File: src/rtl/apx_err_monitor.sv
// rtl/apx_err_monitor.sv - error-metric accumulator for approximate multiplier outputs
module apx_err_monitor #(
  parameter int W     = 8,
  parameter int CNT_W = 16,
  parameter int SUM_W = 32
) (
  input  logic             clk,
  input  logic             rst_n,
  input  logic             start,
  input  logic [CNT_W-1:0] n_samples,
  output logic             busy,
  input  logic             in_valid,
  output logic             in_ready,
  input  logic [W-1:0]     op_a,
  input  logic [W-1:0]     op_b,
  input  logic [2*W-1:0]   prod_apx,
  output logic             out_valid,
  input  logic             out_ready,
  output logic [SUM_W-1:0] sum_ed,
  output logic             sum_sat,
  output logic [2*W-1:0]   max_ed,
  output logic [CNT_W-1:0] err_cnt,
  output logic [CNT_W-1:0] sample_cnt
);

  typedef enum logic [1:0] {IDLE, RUN, DRAIN, DONE} state_t;

  localparam logic [CNT_W-1:0] CNT_ONE = {{(CNT_W-1){1'b0}}, 1'b1};

  state_t           state;
  logic [CNT_W-1:0] n_lat;
  logic [CNT_W-1:0] acc_cnt;

  logic             s1_valid;
  logic [W-1:0]     s1_a;
  logic [W-1:0]     s1_b;
  logic [2*W-1:0]   s1_p;
  logic             s2_valid;
  logic [2*W-1:0]   s2_ed;

  logic             accept;
  logic             start_ok;
  logic [2*W-1:0]   exact;
  logic [2*W-1:0]   ed_c;
  logic [SUM_W:0]   sum_next;

  // Handshake and status decode; in_ready never looks at in_valid
  assign in_ready  = (state == RUN) && (acc_cnt < n_lat);
  assign accept    = in_valid && in_ready;
  assign busy      = (state == RUN) || (state == DRAIN);
  assign out_valid = (state == DONE);
  assign start_ok  = start && (state == IDLE);

  // Exact product and absolute error distance of the S1 sample
  assign exact    = {{W{1'b0}}, s1_a} * {{W{1'b0}}, s1_b};
  assign ed_c     = (exact >= s1_p) ? (exact - s1_p) : (s1_p - exact);
  // One guard bit above the accumulator catches overflow for saturation
  assign sum_next = {1'b0, sum_ed} + {{(SUM_W+1-2*W){1'b0}}, s2_ed};

  // Run control: count acceptances, then wait for the two pipe stages to empty
  always_ff @(posedge clk or negedge rst_n) begin
    if (!rst_n) begin
      state   <= IDLE;
      n_lat   <= '0;
      acc_cnt <= '0;
    end else begin
      case (state)
        IDLE: begin
          if (start) begin
            n_lat   <= n_samples;
            acc_cnt <= '0;
            state   <= (n_samples == '0) ? DONE : RUN;
          end
        end
        RUN: begin
          if (accept) acc_cnt <= acc_cnt + CNT_ONE;
          if (acc_cnt == n_lat) state <= DRAIN;
        end
        DRAIN: begin
          if (!s1_valid && !s2_valid) state <= DONE;
        end
        DONE: begin
          if (out_ready) state <= IDLE;
        end
        default: state <= IDLE;
      endcase
    end
  end

  // Two-stage sample pipe: S1 captures the sample, S2 holds its error distance
  always_ff @(posedge clk or negedge rst_n) begin
    if (!rst_n) begin
      s1_valid <= 1'b0;
      s1_a     <= '0;
      s1_b     <= '0;
      s1_p     <= '0;
      s2_valid <= 1'b0;
      s2_ed    <= '0;
    end else begin
      s1_valid <= accept;
      if (accept) begin
        s1_a <= op_a;
        s1_b <= op_b;
        s1_p <= prod_apx;
      end
      s2_valid <= s1_valid;
      s2_ed    <= ed_c;
    end
  end

  // Metric accumulation; cleared by an honoured start, otherwise held
  always_ff @(posedge clk or negedge rst_n) begin
    if (!rst_n) begin
      sum_ed     <= '0;
      sum_sat    <= 1'b0;
      max_ed     <= '0;
      err_cnt    <= '0;
      sample_cnt <= '0;
    end else if (start_ok) begin
      sum_ed     <= '0;
      sum_sat    <= 1'b0;
      max_ed     <= '0;
      err_cnt    <= '0;
      sample_cnt <= '0;
    end else if (s2_valid) begin
      if (sum_next[SUM_W]) begin
        sum_ed  <= '1;
        sum_sat <= 1'b1;
      end else begin
        sum_ed  <= sum_next[SUM_W-1:0];
      end
      if (s2_ed > max_ed) max_ed <= s2_ed;
      if (s2_ed != '0) err_cnt <= err_cnt + CNT_ONE;
      sample_cnt <= sample_cnt + CNT_ONE;
    end
  end

endmodule

File: config.mk
export PLATFORM = asap7
export DESIGN_NAME = apx_err_monitor
export DESIGN_NICKNAME = d
export VERILOG_FILES = /design/src/rtl/apx_err_monitor.sv
export SDC_FILE = /design/constraint.sdc
export NUM_CORES = 1
export LEC_CHECK = 0
export ABC_AREA = 1
export ABC_CLOCK_PERIOD_IN_PS = 2950
export BUFFER_PORTS_ARGS = -buffer_cell BUFx3_ASAP7_75t_R
export CORE_MARGIN = 1
export CORE_UTILIZATION = 40
export CORNER = WC
export CTS_CLUSTER_DIAMETER = 40
export DETAILED_ROUTE_END_ITERATION = 8
export GPL_TIMING_DRIVEN = 0
export PLACE_DENSITY_LB_ADDON = 0.25
export SLEW_MARGIN = 40
export SYNTH_ARGS = -nofsm -noshare
export SYNTH_HDL_FRONTEND = slang
export SYNTH_SLANG_ARGS = --single-unit
File: constraint.sdc
# times in ps, capacitances in fF
create_clock -name clk -period 2950 [get_ports clk]
set_input_delay 885 -clock clk [delete_from_list [all_inputs] [get_ports clk]]
set_output_delay 885 -clock clk [all_outputs]
set_load 1 [all_outputs]
File: asap7_excerpts/config.mk
# Excerpt of asap7/config.mk
# The design's config.mk overrides what is set with ?=.
export DONT_USE_CELLS          = *x1p*_ASAP7* *xp*_ASAP7*
export DONT_USE_CELLS          += SDF* ICG*
export PLACE_DENSITY ?= 0.60
export MIN_ROUTING_LAYER       ?= M2
export MIN_CLK_ROUTING_LAYER   ?= M4
export MAX_ROUTING_LAYER       ?= M7
File: asap7_excerpts/tech.lef
# Excerpt of asap7/lef/asap7_tech_1x_201209.lef
LAYER M1
  TYPE ROUTING ;
  DIRECTION VERTICAL ;
  PITCH 0.036 ;
  WIDTH 0.018 ;
END M1
LAYER M2
  TYPE ROUTING ;
  DIRECTION HORIZONTAL ;
  WIDTH 0.018 ;
  PITCH 0.045 0.036 ;
END M2
LAYER M3
  TYPE ROUTING ;
  DIRECTION VERTICAL ;
  PITCH 0.036 ;
  WIDTH 0.018 ;
END M3
LAYER M4
  TYPE ROUTING ;
  DIRECTION HORIZONTAL ;
  PITCH 0.048 ;
  WIDTH 0.024 ;
END M4
LAYER M5
  TYPE ROUTING ;
  DIRECTION VERTICAL ;
  PITCH 0.048 ;
  WIDTH 0.024 ;
END M5
LAYER M6
  TYPE ROUTING ;
  DIRECTION HORIZONTAL ;
  PITCH 0.064 ;
  WIDTH 0.032 ;
END M6
LAYER M7
  TYPE ROUTING ;
  DIRECTION VERTICAL ;
  PITCH 0.064 ;
  WIDTH 0.032 ;
  TYPE ROUTING ;
  DIRECTION VERTICAL ;
END M7
# Excerpt of asap7/lef/asap7sc7p5t_28_R_1x_220121a.lef
SITE asap7sc7p5t
  CLASS CORE ;
  SIZE 0.054 BY 0.270 ;
END asap7sc7p5t
File: asap7_excerpts/setRC.tcl
# Excerpt of asap7/setRC.tcl
# Resistance in kohm and capacitance in fF, per um of wire. Final timing uses extracted values instead.
set_layer_rc -layer M2 -resistance 4.62311E-02 -capacitance 1.84542E-01
set_layer_rc -layer M3 -resistance 3.63251E-02 -capacitance 1.53955E-01
set_layer_rc -layer M4 -resistance 2.03083E-02 -capacitance 1.89434E-01
set_layer_rc -layer M5 -resistance 1.93005E-02 -capacitance 1.71593E-01
set_layer_rc -layer M6 -resistance 1.18619E-02 -capacitance 1.76146E-01
set_layer_rc -layer M7 -resistance 1.25311E-02 -capacitance 1.47030E-01
set_wire_rc -signal -resistance 3.23151E-02 -capacitance 1.73323E-01
set_wire_rc -clock -resistance 5.13971E-02 -capacitance 1.44549E-01
File: asap7_excerpts/cells.lib
/* An excerpt, not the whole library; the values are those that the flow read. It holds, for a
   selection of cell families, the type with the most total area after synthesis of the first run.
   It also covers part of the worst setup path after layout of the first run. Some of that path's
   arcs have their delay table, with only the index points near the path's slews and loads. Further
   tables are examples, with their first few index points only. Units and nominal conditions, the
   same in each file, are given once. Other cells, attributes and tables are omitted. */
/* asap7/lib/NLDM/asap7sc7p5t_AO_RVT_SS_nldm_211120.lib.gz */
library (asap7sc7p5t_AO_RVT_SS_nldm_211120) {
  delay_model : table_lookup;
  capacitive_load_unit (1,ff);
  leakage_power_unit : "1pW";
  time_unit : "1ps";
  voltage_unit : "1V";
  nom_temperature : 100;
  nom_voltage : 0.63;
  operating_conditions (PVT_0P63V_100C) {
    process : 1;
    temperature : 100;
    voltage : 0.63;
  }
  cell (AO21x1_ASAP7_75t_R) {
    area : 0.08748;
    leakage_power () {
      value : 1595.57;
    }
    pin (Y) {
      direction : output;
      function : "(A1 * A2) + (B)";
    }
    pin (A1) {
      direction : input;
      capacitance : 0.514506;
      rise_capacitance : 0.514506;
      fall_capacitance : 0.50706;
    }
    pin (A2) {
      direction : input;
      capacitance : 0.528252;
      rise_capacitance : 0.528014;
      fall_capacitance : 0.528252;
    }
    pin (B) {
      direction : input;
      capacitance : 0.529141;
      rise_capacitance : 0.525341;
      fall_capacitance : 0.529141;
    }
  }
}
/* asap7/lib/NLDM/asap7sc7p5t_INVBUF_RVT_SS_nldm_220122.lib.gz */
library (asap7sc7p5t_INVBUF_RVT_SS_nldm_211120) {
  lu_table_template (delay_template_7x7_x1) {
    variable_1 : input_net_transition;
    variable_2 : total_output_net_capacitance;
  }
  cell (BUFx3_ASAP7_75t_R) {
    area : 0.08748;
    pin (Y) {
      direction : output;
      function : "A";
      timing () {
        related_pin : "A";
        timing_sense : positive_unate;
        timing_type : combinational;
        cell_fall (delay_template_7x7_x1) {
          index_1 ("10, 20");
          index_2 ("1.44, 2.88, 5.76");
          values ( \
            "26.432, 29.8185, 35.4588", \
            "30.0864, 33.4763, 39.1304" \
          );
        }
      }
    }
    pin (A) {
      direction : input;
      capacitance : 0.587707;
      rise_capacitance : 0.587656;
      fall_capacitance : 0.587707;
    }
  }
  cell (INVx1_ASAP7_75t_R) {
    area : 0.04374;
    leakage_power () {
      value : 707.158;
    }
    pin (Y) {
      direction : output;
      function : "!A";
    }
    pin (A) {
      direction : input;
      capacitance : 0.578766;
      rise_capacitance : 0.578766;
      fall_capacitance : 0.578112;
    }
  }
}
/* asap7/lib/NLDM/asap7sc7p5t_OA_RVT_SS_nldm_211120.lib.gz */
library (asap7sc7p5t_OA_RVT_SS_nldm_211120) {
  cell (OAI21x1_ASAP7_75t_R) {
    area : 0.11664;
    leakage_power () {
      value : 1909.21;
    }
    pin (Y) {
      direction : output;
      function : "(!A1 * !A2) + (!B)";
    }
    pin (A1) {
      direction : input;
      capacitance : 1.02824;
      rise_capacitance : 1.02824;
      fall_capacitance : 1.01848;
    }
    pin (A2) {
      direction : input;
      capacitance : 0.874367;
      rise_capacitance : 0.874367;
      fall_capacitance : 0.872499;
    }
    pin (B) {
      direction : input;
      capacitance : 1.16756;
      rise_capacitance : 1.16664;
      fall_capacitance : 1.16756;
    }
  }
}
/* asap7/lib/NLDM/asap7sc7p5t_SEQ_RVT_SS_nldm_220123.lib */
library (asap7sc7p5t_SEQ_RVT_SS_nldm_220123) {
  power_lut_template (passive_power_template_7x1) {
    variable_1 : input_transition_time;
  }
  cell (DFFASRHQNx1_ASAP7_75t_R) {
    area : 0.37908;
    leakage_power () {
      value : 4004.39;
    }
    pin (QN) {
      direction : output;
      function : "IQN";
    }
    pin (CLK) {
      direction : input;
      capacitance : 0.433982;
      rise_capacitance : 0.433982;
      fall_capacitance : 0.433396;
      internal_power () {
        when : "(!D * !RESETN * !SETN * !QN)";
        rise_power (passive_power_template_7x1) {
          index_1 ("5, 10, 20");
          values ( \
            "0.212268, 0.210696, 0.208206" \
          );
        }
      }
    }
    pin (D) {
      direction : input;
      capacitance : 0.527811;
      rise_capacitance : 0.527811;
      fall_capacitance : 0.521693;
    }
    pin (RESETN) {
      direction : input;
      capacitance : 0.704025;
      rise_capacitance : 0.704025;
      fall_capacitance : 0.701066;
    }
    pin (SETN) {
      direction : input;
      capacitance : 1.02641;
      rise_capacitance : 1.02641;
      fall_capacitance : 1.0259;
    }
    ff (IQN,IQNN) {
      clear : "!SETN";
      clocked_on : "CLK";
      next_state : "!D";
      preset : "!RESETN";
    }
  }
}
/* asap7/lib/NLDM/asap7sc7p5t_SIMPLE_RVT_SS_nldm_211120.lib.gz */
library (asap7sc7p5t_SIMPLE_RVT_SS_nldm_211120) {
  lu_table_template (delay_template_7x7_x1) {
    variable_1 : input_net_transition;
    variable_2 : total_output_net_capacitance;
  }
  power_lut_template (power_template_7x7_x1) {
    variable_1 : input_transition_time;
    variable_2 : total_output_net_capacitance;
  }
  cell (NAND2x1_ASAP7_75t_R) {
    area : 0.08748;
    pin (Y) {
      direction : output;
      function : "(!A) + (!B)";
      timing () {
        related_pin : "B";
        timing_sense : negative_unate;
        timing_type : combinational;
        cell_rise (delay_template_7x7_x1) {
          index_1 ("20, 40");
          index_2 ("0.72, 1.44, 2.88");
          values ( \
            "17.548, 22.3197, 31.8669", \
            "23.1055, 29.3877, 39.2225" \
          );
        }
      }
    }
    pin (A) {
      direction : input;
      capacitance : 0.924899;
      rise_capacitance : 0.924899;
      fall_capacitance : 0.89242;
    }
    pin (B) {
      direction : input;
      capacitance : 0.924444;
      rise_capacitance : 0.924352;
      fall_capacitance : 0.924444;
    }
  }
  cell (NOR2x1_ASAP7_75t_R) {
    area : 0.08748;
    leakage_power () {
      value : 1352.53;
    }
    pin (Y) {
      direction : output;
      function : "(!A * !B)";
      timing () {
        related_pin : "B";
        timing_sense : negative_unate;
        timing_type : combinational;
        cell_fall (delay_template_7x7_x1) {
          index_1 ("10, 20, 40, 80");
          index_2 ("0.72, 1.44");
          values ( \
            "11.8605, 15.5936", \
            "15.4593, 19.281", \
            "20.5977, 25.8017", \
            "27.8939, 35.2207" \
          );
        }
      }
      internal_power () {
        related_pin : "B";
        rise_power (power_template_7x7_x1) {
          index_1 ("5, 10, 20");
          index_2 ("0.72, 1.44, 2.88");
          values ( \
            "0.179063, 0.181669, 0.1831", \
            "0.174262, 0.177388, 0.180003", \
            "0.170389, 0.172932, 0.176836" \
          );
        }
      }
    }
    pin (A) {
      direction : input;
      capacitance : 0.940205;
      rise_capacitance : 0.913092;
      fall_capacitance : 0.940205;
    }
    pin (B) {
      direction : input;
      capacitance : 0.955654;
      rise_capacitance : 0.955654;
      fall_capacitance : 0.953931;
    }
  }
  cell (OR3x1_ASAP7_75t_R) {
    area : 0.08748;
    pin (Y) {
      direction : output;
      function : "(A) + (B) + (C)";
      timing () {
        related_pin : "A";
        timing_sense : positive_unate;
        timing_type : combinational;
        cell_fall (delay_template_7x7_x1) {
          index_1 ("20, 40, 80");
          index_2 ("0.72, 1.44");
          values ( \
            "43.2267, 48.7517", \
            "48.7704, 54.2611", \
            "58.1873, 64.1409" \
          );
        }
      }
    }
    pin (A) {
      direction : input;
      capacitance : 0.549179;
      rise_capacitance : 0.549179;
      fall_capacitance : 0.548439;
    }
    pin (B) {
      direction : input;
      capacitance : 0.510903;
      rise_capacitance : 0.504309;
      fall_capacitance : 0.510903;
    }
    pin (C) {
      direction : input;
      capacitance : 0.511424;
      rise_capacitance : 0.50249;
      fall_capacitance : 0.511424;
    }
  }
}
Yosys cells after proc, flatten, opt, wreduce, memory -nomap -nowiden
Index checks and enable logic that the tools add are counted.

word-level totals
  flip-flop bits (word level) = 165
  input bits = 53
  output and inout port bits = 84

cells by class
  add/subtract/negate cells = 6
  multipliers = 1
  order comparisons = 3
  equality and inequality tests = 9
  mux-type cells = 24
  reduce and logical (&&, ||, !) cells = 21

operators with widths
  operator               count
  $mux 16                11
  $mux 32                3
  $add 16x1->16 const B  3
  $add 32x16->33         1
  $pmux 16 s2            1
  $sub 16x16->16         2
  $eq 16x16->1           1
  $ge 16x16->1           1
  $gt 16x16->1           1
  $logic_not 16->1       1
  $lt 16x16->1           1
  $mul 8x8->16           1
  $reduce_bool 16->1     1
  $mux 2                 5
  $reduce_bool 2->1      5
  $pmux 2 s4             1
  $reduce_and 2->1       4
  $ne 2x1->1 const B     3
  $eq 2x2->1 const B     2
  $logic_and 1x1->1      4
  $ne 2x2->1 const B     2
  $reduce_and 4->1       1
  $mux 1                 3
  $reduce_and 3->1       1
  4 further kinds        5

Logic depth before layout (Yosys ltp)
Gate-level depths: netlist of the first run.

  depth after elaboration = 5
  depth in mapped cells = 32
  mapped depth without buffers = 28

Least setup slack after synthesis of the first run
Ideal clock, no wire load.

  kind = register to register
  start point = reg s1_a[2]
  end point = reg s2_ed[10]
  setup time = 36.0 ps
  arrival time = 1256.3 ps
  data required time = 2914.0 ps
  setup slack = 1657.7 ps
  stages on the path, launching flop included = 31
  cells stage by stage = DFFASRHQNx1 -> BUFx2 -> NOR2x1 -> XOR2x2 -> AO32x1 -> BUFx2 -> FAx1 -> INVx1 -> FAx1 -> INVx1 -> FAx1 -> OR2x2 -> AND2x2 -> NAND2x1 -> NOR2x1 -> NAND2x1 -> NAND2x1 -> AOI21x1 -> INVx2 -> AOI21x1 -> OAI21x1 -> NAND2x2 -> NOR2x1 -> AOI21x1 -> BUFx6f -> OAI21x1 -> BUFx6f -> BUFx12f -> NOR2x1 -> OAI21x1 -> NAND2x2

between the ends
  word-level cells in the longest chain between the ends = 3

ends and longest elaborated chain
  element                                         line  RTL
  start, declared                                 35    logic [W-1:0] s1_a;
  start signal, assigned                          102   s1_a <= op_a;
  $mul 8x8->16 *                                  55    assign exact = {{W{1'b0}}, s1_a} * {{W{1'b0}}, s1_b};
  $sub 16x16->16 or $ge 16x16->1 (tied branches)  56    assign ed_c = (exact >= s1_p) ? (exact - s1_p) : (s1_p - exact);
  $mux 16 *                                       56
  net ed_c[10]                                    44    logic [2*W-1:0] ed_c;
  end signal, assigned                            98    s2_ed <= '0;
  end signal, assigned                            107   s2_ed <= ed_c;
  end, declared                                   39    logic [2*W-1:0] s2_ed;

The timed path passes the listed nets; every way through them passes the cells marked *.
A chain may end at the register's enable or synchronous reset.

Final worst setup path of the first run
  start point = reg n_lat[10]
  end point = out in_ready

between the ends
  word-level cells in the longest chain between the ends = 2

ends and longest elaborated chain
  element                 line  RTL
  start, declared         31    logic [CNT_W-1:0] n_lat;
  start signal, assigned  70    n_lat <= n_samples;
  $lt 16x16->1            48    assign in_ready = (state == RUN) && (acc_cnt < n_lat);
  $logic_and 1x1->1       48
  end, declared           13    output logic in_ready,

Every way passes these cells.

Use of the excerpt's cells after synthesis of the first run
cells by type
  cell                           count  area of all instances (um2)
  DFFASRHQNx1                    165    62.548
  NOR2x1                         255    22.307
  INVx1                          333    14.565
  OAI21x1                        112    13.064
  AO21x1                         141    12.335
  NAND2x1                        126    11.022
  OR3x1                          23     2.012
  BUFx3                          3      0.262
  types not in the excerpt (33)  606    72.492
  all cells                      1764   210.608

Slew, load and delay along the final worst setup path of the first run
Extracted parasitics: loads include the wires, and delays are computed at the effective capacitance, not at the whole load.

start of the path
  kind = register to output
  clock arrival at the launching flip-flop = 119.7 ps

arc by arc
  cell         timing arc  edges       wire delay to the input (ps)  slew at the input (ps)  fanout  output load (fF)  arc delay (ps)  arrival at the output (ps)
  DFFASRHQNx1  CLK->QN     rise->fall  0.0                           20.0                    3       3.36              112.7           232.4
  INVx1        A->Y        fall->rise  0.3                           65.6                    1       1.03              28.0            260.7
  NOR2x1       B->Y        rise->fall  0.1                           33.0                    1       0.62              18.2            278.9
  AO21x1       B->Y        fall->fall  0.0                           25.5                    2       1.25              39.5            318.5
  OR3x1        A->Y        fall->fall  0.1                           21.4                    2       1.24              47.5            366.1
  OR3x1        A->Y        fall->fall  0.1                           24.0                    1       0.62              43.5            409.7
  OA21x2       B->Y        fall->fall  0.0                           17.5                    1       0.69              27.1            436.9
  OA21x2       A1->Y       fall->fall  0.1                           13.9                    1       0.93              36.6            473.5
  OA21x2       A1->Y       fall->fall  0.1                           15.1                    2       2.52              42.6            516.2
  NAND2x1      B->Y        fall->rise  0.4                           23.5                    1       0.85              19.4            536.0
  INVx1        A->Y        rise->fall  0.1                           26.2                    1       0.74              14.9            550.9
  BUFx3        A->Y        fall->fall  0.1                           14.4                    1       1.12              27.3            578.3

end of the path
  arrival time = 578.4 ps
  data required time = 2065.0 ps
  setup slack = 1486.6 ps

==> run_results.csv, run 1 <==
group,metric,value,unit
critical_path,reg2reg_from,"s1_a[2]$_DFFE_PN0P_",
critical_path,startpoint_type,"flop",
routing,drt-pass1-iter-count,4,
final_layout,n_fill_cell,2738,
yosys,syn_avg_cell_area,0.1194,um2
clocking,ctsHoldBuffers,0,
placement,gp_congestion,0.5630,
yosys,ys_ff_latch,165,
clocking,clk_pin_slew,20,ps
sta,setup_ws,1487,ps
critical_path,end_kind,"output pin",
routing,num_vias,15470,
sta,hold-worst-slack,81.49,ps
routing,ant_nets,0,
global_routing,gr-usage-all-layers,0.09173,
yosys,synth_commonest_cells,"INVx1 (333), NOR2x1 (255), DFFASRHQNx1 (165)",
routing,route.m4.wl,329,um
placement,hpwl,3741,um
global_routing,top_usage_layer,"M2",
routing,vias_per_cell,6.819,
clocking,cts_htree_levels,4,
clocking,tritoncts,"done",
placement,io_buffers,136,
global_routing,grt_pass1_vias,14440,
yosys,yosysWarnings,1,
global_routing,m3_usage,0.1936,
worst_hold_path,hold_path_class,"flop to flop",
final_layout,layout.nets,2179,
worst_hold_path,holdPathEnd,"sum_ed[2]$_DFFE_PN0P_",
global_routing,grt_pass1_wl,7276,um
critical_path,critical_path_class,"flop to output pin",
critical_path,crit_arrival,578,ps
flow_run,drv_cap,0,
sta,slew_headroom,0.4700,
sta,finalSetupViolations,0,
critical_path,ff2ff_path_depth,30,
global_routing,use_m2,0.2068,
sta,period_share,0.4961,
routing,wl_m3,2368,um
critical_path,cp.required,2065,ps
sta,finClkSkew,15.27,ps
clocking,postCtsSetupBuffers,0,
floorplan,placementRows,84,
critical_path,cp_max_fo,3,
sta,hold_viol,0,
sta,fmax,683.4,MHz
yosys,yosys-top-cells-area,"DFFASRHQNx1 (30%), NOR2x1 (11%), INVx1 (6.9%)",
clocking,clockRootBuffer,"BUFx8",
floorplan,die_x,24.95,um
final_layout,multi_input_area,127.5,um2
yosys,yosysTopAreaCellShare,0.2970,
global_routing,grt_max_degree,49,
routing,drc,0,
worst_hold_path,whs_path_depth,1,
global_routing,grt_overflow_total,0,
yosys,ys_types,41,
yosys,syn_area,210.6,um2
routing,dr.first_iter.drc_count,272,
yosys,synthArstFlopShare,1.000,
yosys,ys_seq_area_frac,0.2970,
global_routing,m4_usage,0.02322,
routing,m2Wirelength,1766,um
critical_path,r2r_slack,1572,ps
sta,min_period,1463,ps
yosys,syn_inst,1764,
sta,slew_violations,0,
routing,wl_per_cell,2.015,um
sta,rsz0062_at_grt,"no",
placement,preCtsSetupSlack,1542,ps
final_layout,drive_gt1_frac,0.2323,
floorplan,coreArea,519.3,um2
final_layout,finalInstanceArea,243.8,um2
yosys,synth_top_cell_by_area,"DFFASRHQNx1",
clocking,cts_num_sinks,165,
routing,wirelength,4572,um
final_layout,antenna_cells,0,
floorplan,initial_utilization,0.4056,
clocking,clk_latency,124,ps
floorplan,io_pins,137,
worst_hold_path,hold_path.startpoint,"sum_ed[2]$_DFFE_PN0P_",
outcome,status,"complete, no violations",
yosys,synth_ff_type,"DFFASRHQNx1",
floorplan,die_area,622.3,um2
final_layout,area_delta_synth_final,15.77,%
yosys,yosysMostFrequentCell,"INVx1",
sta,worst_slew_pin_slew,169.6,ps
clocking,ctsResizeCount,0,
sta,setup_tns,0,ps
critical_path,r2r-end,"s2_ed[9]$_DFF_PN0_",
clocking,cts_buffers,17,
final_layout,regArea,62.55,um2
placement,dpl_cell_area,235.9,um2
clocking,clockBufferDepth,2,
floorplan,die-height,24.95,um
kinds of logic (layout without fill, tap and decap cells):
| logic type | after synthesis | after routing | synth area share |
|---|---|---|---|
| and+or+nand+nor | 645 | 645 | 0.2873 |
| buffers and inverters | 401 | 574 | 0.09720 |
| AOI/OAI and AO/OA | 436 | 436 | 0.2236 |
| other | 1 | 165 | 0.0002077 |
| adders and majority gates | 50 | 50 | 0.04431 |
| DFF | 165 | 165 | 0.2970 |
| xor gates and xnor gates | 66 | 66 | 0.05040 |
sequential cells by signal, summed over array words and instances (netlist names):
name        flops
acc_cnt        16
err_cnt        16
max_ed         16
n_lat          16
s1_a            8
s1_b            8
s1_p           16
s1_valid        1
s2_ed          16
s2_valid        1
sample_cnt     16
state           2
sum_ed         32
sum_sat         1
cells in the final DEF, fill, tap and decap left out, types with 6 or more instances in the layout:
| cell type | count |
|---|---|
| MAJx2 | 12 |
| BUFx4f | 7 |
| OR2x2 | 11 |
| TIEHIx1 | 165 |
| NAND2x2 | 20 |
| NOR3x1 | 9 |
| AND2x2 | 82 |
| XNOR2x2 | 11 |
| BUFx3 | 138 |
| OA21x2 | 47 |
| INVx1 | 333 |
| BUFx16f | 17 |
| OAI22x1 | 9 |
| AOI22x1 | 8 |
| AO21x1 | 141 |
| NAND2x1 | 126 |
| NOR2x1 | 255 |
| XOR2x2 | 53 |
| OR4x1 | 10 |
| AND3x1 | 55 |
| FAx1 | 38 |
| AND4x1 | 25 |
| OAI21x1 | 112 |
| DFFASRHQNx1 | 165 |
| AO32x1 | 6 |
| OR3x1 | 23 |
| NAND3x1 | 18 |
| AOI21x1 | 93 |
| BUFx2 | 49 |
worst max-delay path: stages, from the launching register on:
cell and delay (ps):
DFFASRHQNx1 113, INVx1 28, NOR2x1 18, AO21x1 40, OR3x1 48, OR3x1 44
OA21x2 27, OA21x2 37, OA21x2 43, NAND2x1 19, INVx1 15, BUFx3 27
final cells by class:
| type | instances | area share |
|---|---|---|
| multi-input cells | 1197 | 0.5231 |
| flip-flops and latches | 165 | 0.2565 |
| inverters | 338 | 0.06093 |
| repair buffers | 141 | 0.05501 |
| tie cells | 165 | 0.02960 |
| clock buffers | 21 | 0.02464 |
| plain buffers | 63 | 0.02302 |
| well taps | 168 | 0.02009 |
| clock inverters | 11 | 0.007056 |
layer usage:
metal,up-vias,part of all wire
M1,6003,-
M2,8720,0.39
M3,650,0.52
M4,100,0.072
M5,0,0.024
M6,0,0
M7,-,0
worst max path at each step:
stage	from	to	slack (ps)	depth (start not counted)
floorplan	s1_a[2]$_DFFE_PN0P_	s2_ed[10]$_DFF_PN0_	1658	30
global placement	s1_a[2]$_DFFE_PN0P_	s2_ed[10]$_DFF_PN0_	1552	30
detailed placement	s1_a[2]$_DFFE_PN0P_	s2_ed[10]$_DFF_PN0_	1542	30
CTS	n_lat[10]$_DFFE_PN0P_	in_ready	1479	11
global route	n_lat[10]$_DFFE_PN0P_	in_ready	1461	11
finish	n_lat[10]$_DFFE_PN0P_	in_ready	1487	11
metrics by stage:
step,cells,utilization
floorplan,1928,-
global placement,2232,0.4517
detailed placement,2235,0.4544
CTS,2267,0.4693
global route,2269,0.4695
finish,2269,0.4695
Power of run 1 is not shown: default switching activity piles up to over one toggle a cycle in this logic, so the estimate is an artifact.
==> inputs of run 2 (changes only) <==
- ABC_AREA: 1 -> 0
- ABC_CLOCK_PERIOD_IN_PS: 2950 -> 1380
- clock period: 2950 -> 1380 ps (I/O delays scaled with it)
==> run 2 against run 1 <==
  * Utilization up 1.6 points
  * First-iteration DRC count up 13%
  * Sequential share of layout area up 2.3 points
  * Critical path type is now flop to flop
  * Largest cell class unchanged
==> run_results.csv, run 2 <==
group,metric,value,unit
final_layout,antenna_cells,0,
final_layout,regArea,62.55,um2
routing,drc,0,
yosys,yosysWarnings,1,
final_layout,area_delta_synth_final,19.55,%
sta,worst_slew_pin_slew,134.4,ps
clocking,cts_num_sinks,165,
placement,preCtsSetupSlack,-38.82,ps
sta,slew_violations,0,
global_routing,top_usage_layer,"M2",
clocking,clockRootBuffer,"BUFx8",
sta,period_share,0.9585,
yosys,synth_commonest_cells,"INVx1 (202), DFFASRHQNx1 (165), NOR2x1 (147)",
yosys,yosysTopAreaCellShare,0.3343,
worst_hold_path,hold_path.startpoint,"s1_valid$_DFF_PN0_",
yosys,syn_inst,1433,
critical_path,end_kind,"flop",
clocking,cts_buffers,17,
critical_path,critical_path_class,"flop to flop",
routing,drt-pass1-iter-count,4,
floorplan,placementRows,79,
flow_run,drv_cap,0,
worst_hold_path,holdPathEnd,"s2_valid$_DFF_PN0_",
critical_path,reg2reg_from,"s1_a[1]$_DFFE_PN0P_",
sta,setup_ws,57.25,ps
routing,wl_per_cell,2.006,um
yosys,ys_types,42,
critical_path,cp_max_fo,10,
floorplan,die-height,23.63,um
yosys,synth_top_cell_by_area,"DFFASRHQNx1",
sta,hold_viol,0,
yosys,ys_seq_area_frac,0.3343,
global_routing,grt_pass1_vias,12270,
final_layout,largest_reg_flops,32,
floorplan,io_pins,137,
yosys,yosys-top-cells-area,"DFFASRHQNx1 (33%), XNOR2x2 (8.7%), NOR2x1 (6.9%)",
routing,m2Wirelength,1565,um
clocking,tritoncts,"done",
critical_path,cp.required,1466,ps
global_routing,use_m2,0.2028,
floorplan,initial_utilization,0.4060,
yosys,synthArstFlopShare,1.000,
sta,fmax,756.0,MHz
routing,dr.first_iter.drc_count,307,
floorplan,die_area,558.2,um2
placement,io_buffers,136,
clocking,clk_pin_slew,21,ps
routing,ant_nets,0,
routing,vias_per_cell,6.818,
placement,hpwl,3108,um
placement,gp_congestion,0.5403,
routing,route.m4.wl,300,um
clocking,clockBufferDepth,2,
worst_hold_path,whs_path_depth,1,
yosys,yosysMostFrequentCell,"INVx1",
critical_path,ff2ff_path_depth,24,
clocking,clk_latency,123,ps
sta,slew_headroom,0.5801,
final_layout,regMostFlops,"sum_ed",
critical_path,r2r_slack,57,ps
global_routing,gr-usage-all-layers,0.08679,
final_layout,n_fill_cell,2417,
floorplan,coreArea,460.7,um2
global_routing,grt_overflow_total,0,
routing,wirelength,3929,um
floorplan,die_x,23.63,um
global_routing,m3_usage,0.1736,
global_routing,m4_usage,0.02648,
final_layout,layout.cells.most_common_list,"INVx1 (202), DFFASRHQNx1 (165), TIEHIx1 (165)",
final_layout,drive_gt1_frac,0.3615,
yosys,syn_area,187.1,um2
yosys,syn_avg_cell_area,0.1305,um2
sta,hold-worst-slack,76.38,ps
final_layout,final_common_cell,"INVx1",
critical_path,r2r-end,"s2_ed[13]$_DFF_PN0_",
sta,min_period,1323,ps
sta,finalSetupViolations,0,
routing,wl_m3,1958,um
worst_hold_path,hold_path_class,"flop to flop",
final_layout,multi_input_area,108.7,um2
yosys,ys_ff_latch,165,
sta,finClkSkew,12.50,ps
global_routing,grt_pass1_wl,6195,um
yosys,synth_ff_type,"DFFASRHQNx1",
outcome,status,"complete, no violations",
critical_path,startpoint_type,"flop",
clocking,cts_htree_levels,4,
routing,num_vias,13360,
critical_path,crit_arrival,1409,ps
global_routing,grt_max_degree,55,
final_layout,layout.nets,1879,
[run 2: cell count changes in the layout (fill, tap and decap cells not counted), moves of 27 or more]
cell and delta:
BUFx2 +59, OR3x1 +39, NAND2x1 -56, XNOR2x2 +91, INVx1 -131, OAI21x1 -92
OR2x2 +31, AOI21x1 -80, NOR2x1 -108, XOR2x2 -27, MAJx2 +35
[run 2: worst max-delay path by stage]
stage / start / to / slack [ps] / depth (start not counted)
after global placement: s1_a[0]$_DFFE_PN0P_ / s2_ed[13]$_DFF_PN0_ / -45 / 23
after CTS: s1_a[0]$_DFFE_PN0P_ / s2_ed[3]$_DFF_PN0_ / 0.09 / 25
after floorplan: s1_a[0]$_DFFE_PN0P_ / s2_ed[3]$_DFF_PN0_ / 60 / 21
after global routing: s1_a[1]$_DFFE_PN0P_ / s2_ed[13]$_DFF_PN0_ / -8 / 24
final: s1_a[1]$_DFFE_PN0P_ / s2_ed[13]$_DFF_PN0_ / 57 / 24
after detailed placement: s1_a[7]$_DFFE_PN0P_ / s2_ed[3]$_DFF_PN0_ / -39 / 23
[run 2: worst max-delay path: stages, from the launching register on]
cell	delay [ps]
DFFASRHQNx1	86
BUFx3	44
BUFx4f	43
OR4x1	62
INVx1	21
FAx1	87
XOR2x2	72
FAx1	86
FAx1	47
INVx1	32
FAx1	47
INVx1	35
FAx1	56
MAJx2	62
AO221x1	45
AO21x1	39
XNOR2x2	67
XNOR2x2	50
NOR2x1	33
AOI21x1	22
OR4x1	80
BUFx3	45
AND2x2	39
AO21x1	37
XOR2x2	49
[run 2: cells by family (layout without fill, tap and decap cells)]
group	after synthesis	after routing	share of synthesized area
flip-flops	165	165	0.3343
buffers and inverters	294	498	0.08440
AO/OA/AOI/OAI	286	286	0.1679
adder cells (fa/ha/maj)	85	85	0.07443
AND/OR/NAND/NOR	471	471	0.2262
other	1	165	0.0002338
XOR/XNOR	131	131	0.1125
[run 2: metrics by stage]
| stage | cells | cell area [um2] | setup TNS [ps] | utilization |
|---|---|---|---|---|
| 2_1_floorplan | 1597 | 194.2 | 0 | - |
| 3_3_place_gp | 1891 | 210.8 | -508.0 | 0.4574 |
| 3_5_place_dp | 1908 | 213.1 | -282.6 | 0.4626 |
| 4_1_cts | 1944 | 222.4 | 0 | 0.4828 |
| 5_1_grt | 1959 | 223.6 | -41.12 | 0.4854 |
| 6_report | 1959 | 223.6 | 0 | 0.4854 |
[run 2: timing repair]
action,4_1_cts,5_1_grt
setup buffers,4,13
endpoints found under the setup margin,14,14
resized for setup,1,6
hold buffers,0,0
pin swaps,4,13
[run 2: layout make-up]
class,instances,area share
Tap cell,158,0.02060
Clock inverter,13,0.01447
Buffer,90,0.03097
Timing Repair Buffer,174,0.07087
Inverter,202,0.03951
Sequential cell,165,0.2797
Tie cell,165,0.03227
Multi-Input combinational cell,973,0.4861
Clock buffer,19,0.02556
[run 2: layer usage]
metal / share of wire / vias to the layer above
M7: 0 / -
M6: 0 / 0
M5: 0.026 / 0
M4: 0.076 / 87
M3: 0.50 / 588
M2: 0.40 / 7547
M1: - / 5134
Power of run 2 is left out for the same reason.
==> inputs of run 3 (changes only) <==
- REMOVE_ABC_BUFFERS: unset -> 1
==> run 3 against run 2 <==
  * Sequential share of layout area fell by 0.11 points
  * Critical endpoint is now s2_ed[5]$_DFF_PN0_
  * Register-to-register slack got worse by 15 ps
  * Sequential cell count did not move
  * Non-clock buffer count rose by 2
==> run_results.csv, run 3 (same netlist as run 2, synthesis figures left out) <==
group,metric,value,unit
sta,slew_headroom,0.4253,
global_routing,gr-usage-all-layers,0.08045,
floorplan,die_x,23.63,um
sta,finalSetupViolations,0,
floorplan,placementRows,79,
critical_path,critical_path_class,"flop to flop",
floorplan,io_pins,137,
floorplan,initial_utilization,0.4060,
sta,worst_slew_pin_slew,183.9,ps
critical_path,crit_arrival,1421,ps
routing,top_layer_used,"M5",
critical_path,max_stage_delay,96,ps
global_routing,grt_pass1_wl,5872,um
critical_path,critical_path_buf_inv_count,7,
placement,gp_congestion,0.5238,
final_layout,layout.nets,1882,
sta,fmax,747.4,MHz
routing,drc,0,
critical_path,end_kind,"flop",
routing,m2Wirelength,1475,um
final_layout,regArea,62.55,um2
floorplan,coreArea,460.7,um2
routing,num_vias,13070,
final_layout,multi_input_area,109.0,um2
sta,finClkSkew,12.46,ps
clocking,cts_htree_levels,4,
clocking,tritoncts,"done",
clocking,clk_latency,122,ps
clocking,cts_num_sinks,165,
clocking,clk_pin_slew,21,ps
global_routing,grt_pass1_vias,12160,
critical_path,cp_max_fo,8,
sta,period_share,0.9696,
outcome,status,"complete, no violations",
routing,wirelength,3640,um
final_layout,regMostFlops,"sum_ed",
critical_path,cp.required,1463,ps
final_layout,largest_reg_flops,32,
routing,dr.first_iter.drc_count,313,
final_layout,area_delta_synth_final,20.03,%
final_layout,layout.cells.most_common_list,"INVx1 (201), BUFx3 (180), DFFASRHQNx1 (165), TIEHIx1 (165), NOR2x1 (146)",
routing,ant_nets,0,
critical_path,crit_top_cell,"FAx1",
floorplan,die_area,558.2,um2
floorplan,die-height,23.63,um
final_layout,drive_gt1_frac,0.3653,
routing,route.m4.wl,258,um
placement,io_buffers,136,
final_layout,fin_cells,1962,
sta,hold_viol,0,
global_routing,grt_overflow_total,0,
final_layout,final_common_cell,"INVx1",
global_routing,grt_max_degree,52,
critical_path,critPathSlowestCell,"FAx1",
sta,min_period,1338,ps
placement,hpwl,2886,um
routing,wl_per_cell,1.855,um
final_layout,n_fill_cell,2395,
clocking,cts_buffers,17,
routing,drt-pass1-iter-count,4,
critical_path,critPathTopFamily,"adder cells",
routing,wl_m3,1807,um
final_layout,antenna_cells,0,
placement,dp.cells,1873,
routing,vias_per_cell,6.663,
clocking,clockRootBuffer,"BUFx8",
critical_path,startpoint_type,"flop",
worst_hold_path,hold_path_class,"flop to flop",
flow_run,drv_cap,0,
sta,slew_violations,0,
clocking,clockBufferDepth,2,
-- run 3: cell types whose count changed in the layout (fill, tap and decap cells not counted), moves of 2 or more --
cell	before	now
BUFx4f	5	1
INVx3	0	3
CKINVDCx8	3	0
BUFx2	108	62
BUFx3	147	180
BUFx6f	0	19
NAND2x2	0	2
INVx6	1	3
-- run 3: final timing paths --
kind | startpoint | to | slack (ps) | cells after the start
worst max-delay path | s1_a[0]$_DFFE_PN0P_ | s2_ed[5]$_DFF_PN0_ | 42 | 25
worst min-delay path | s1_valid$_DFF_PN0_ | s2_valid$_DFF_PN0_ | 89 | 1
worst max register to register | s1_a[0]$_DFFE_PN0P_ | s2_ed[5]$_DFF_PN0_ | 42 | 25
worst min register to register | s1_valid$_DFF_PN0_ | s2_valid$_DFF_PN0_ | 89 | 1
max in group asynchronous | rst_n | acc_cnt[4]$_DFFE_PN0P_ | 931 | 3
min in group asynchronous | rst_n | sum_ed[19]$_DFFE_PN0P_ | 282 | 1
-- run 3: final cells by class --
class | count | area share
clock inverters | 13 | 0.008896
repair buffers | 266 | 0.1096
inverters | 202 | 0.03941
well taps | 158 | 0.02052
flip-flops and latches | 165 | 0.2786
tie cells | 165 | 0.03214
clock buffers | 19 | 0.02545
multi-input cells | 974 | 0.4854
-- run 3: metal layers --
| metal | vias up | GRT usage |
|---|---|---|
| M1 | 5139 | - |
| M7 | - | 0 |
| M4 | 81 | 0.02489 |
| M3 | 505 | 0.1609 |
| M5 | 0 | 0.02227 |
| M2 | 7347 | 0.1861 |
| M6 | 0 | 0 |
-- run 3: per-stage QoR --
stage               setup slack (ps)  area (um2)  setup TNS [ps]  hold slack [ps]    util
floorplan                     -24.32       187.3          -183.2            80.85       -
global placement              -169.0       203.8           -2084            88.73  0.4423
detailed placement            -114.0       212.1           -1184            90.39  0.4604
CTS                            2.644       220.9               0            89.95  0.4795
global route                  -4.318       224.5          -4.318            95.91  0.4874
finish                         41.95       224.5               0            89.14  0.4874
-- run 3: repair_timing --
item	CTS	global route
hold endpoints to repair	0	0
hold buffers	0	0
setup endpoints to repair	14	14
cloned	0	1
setup buffers	13	37
pin swaps	8	10
resized for setup	1	7
Power of run 3 is left out for the same reason.
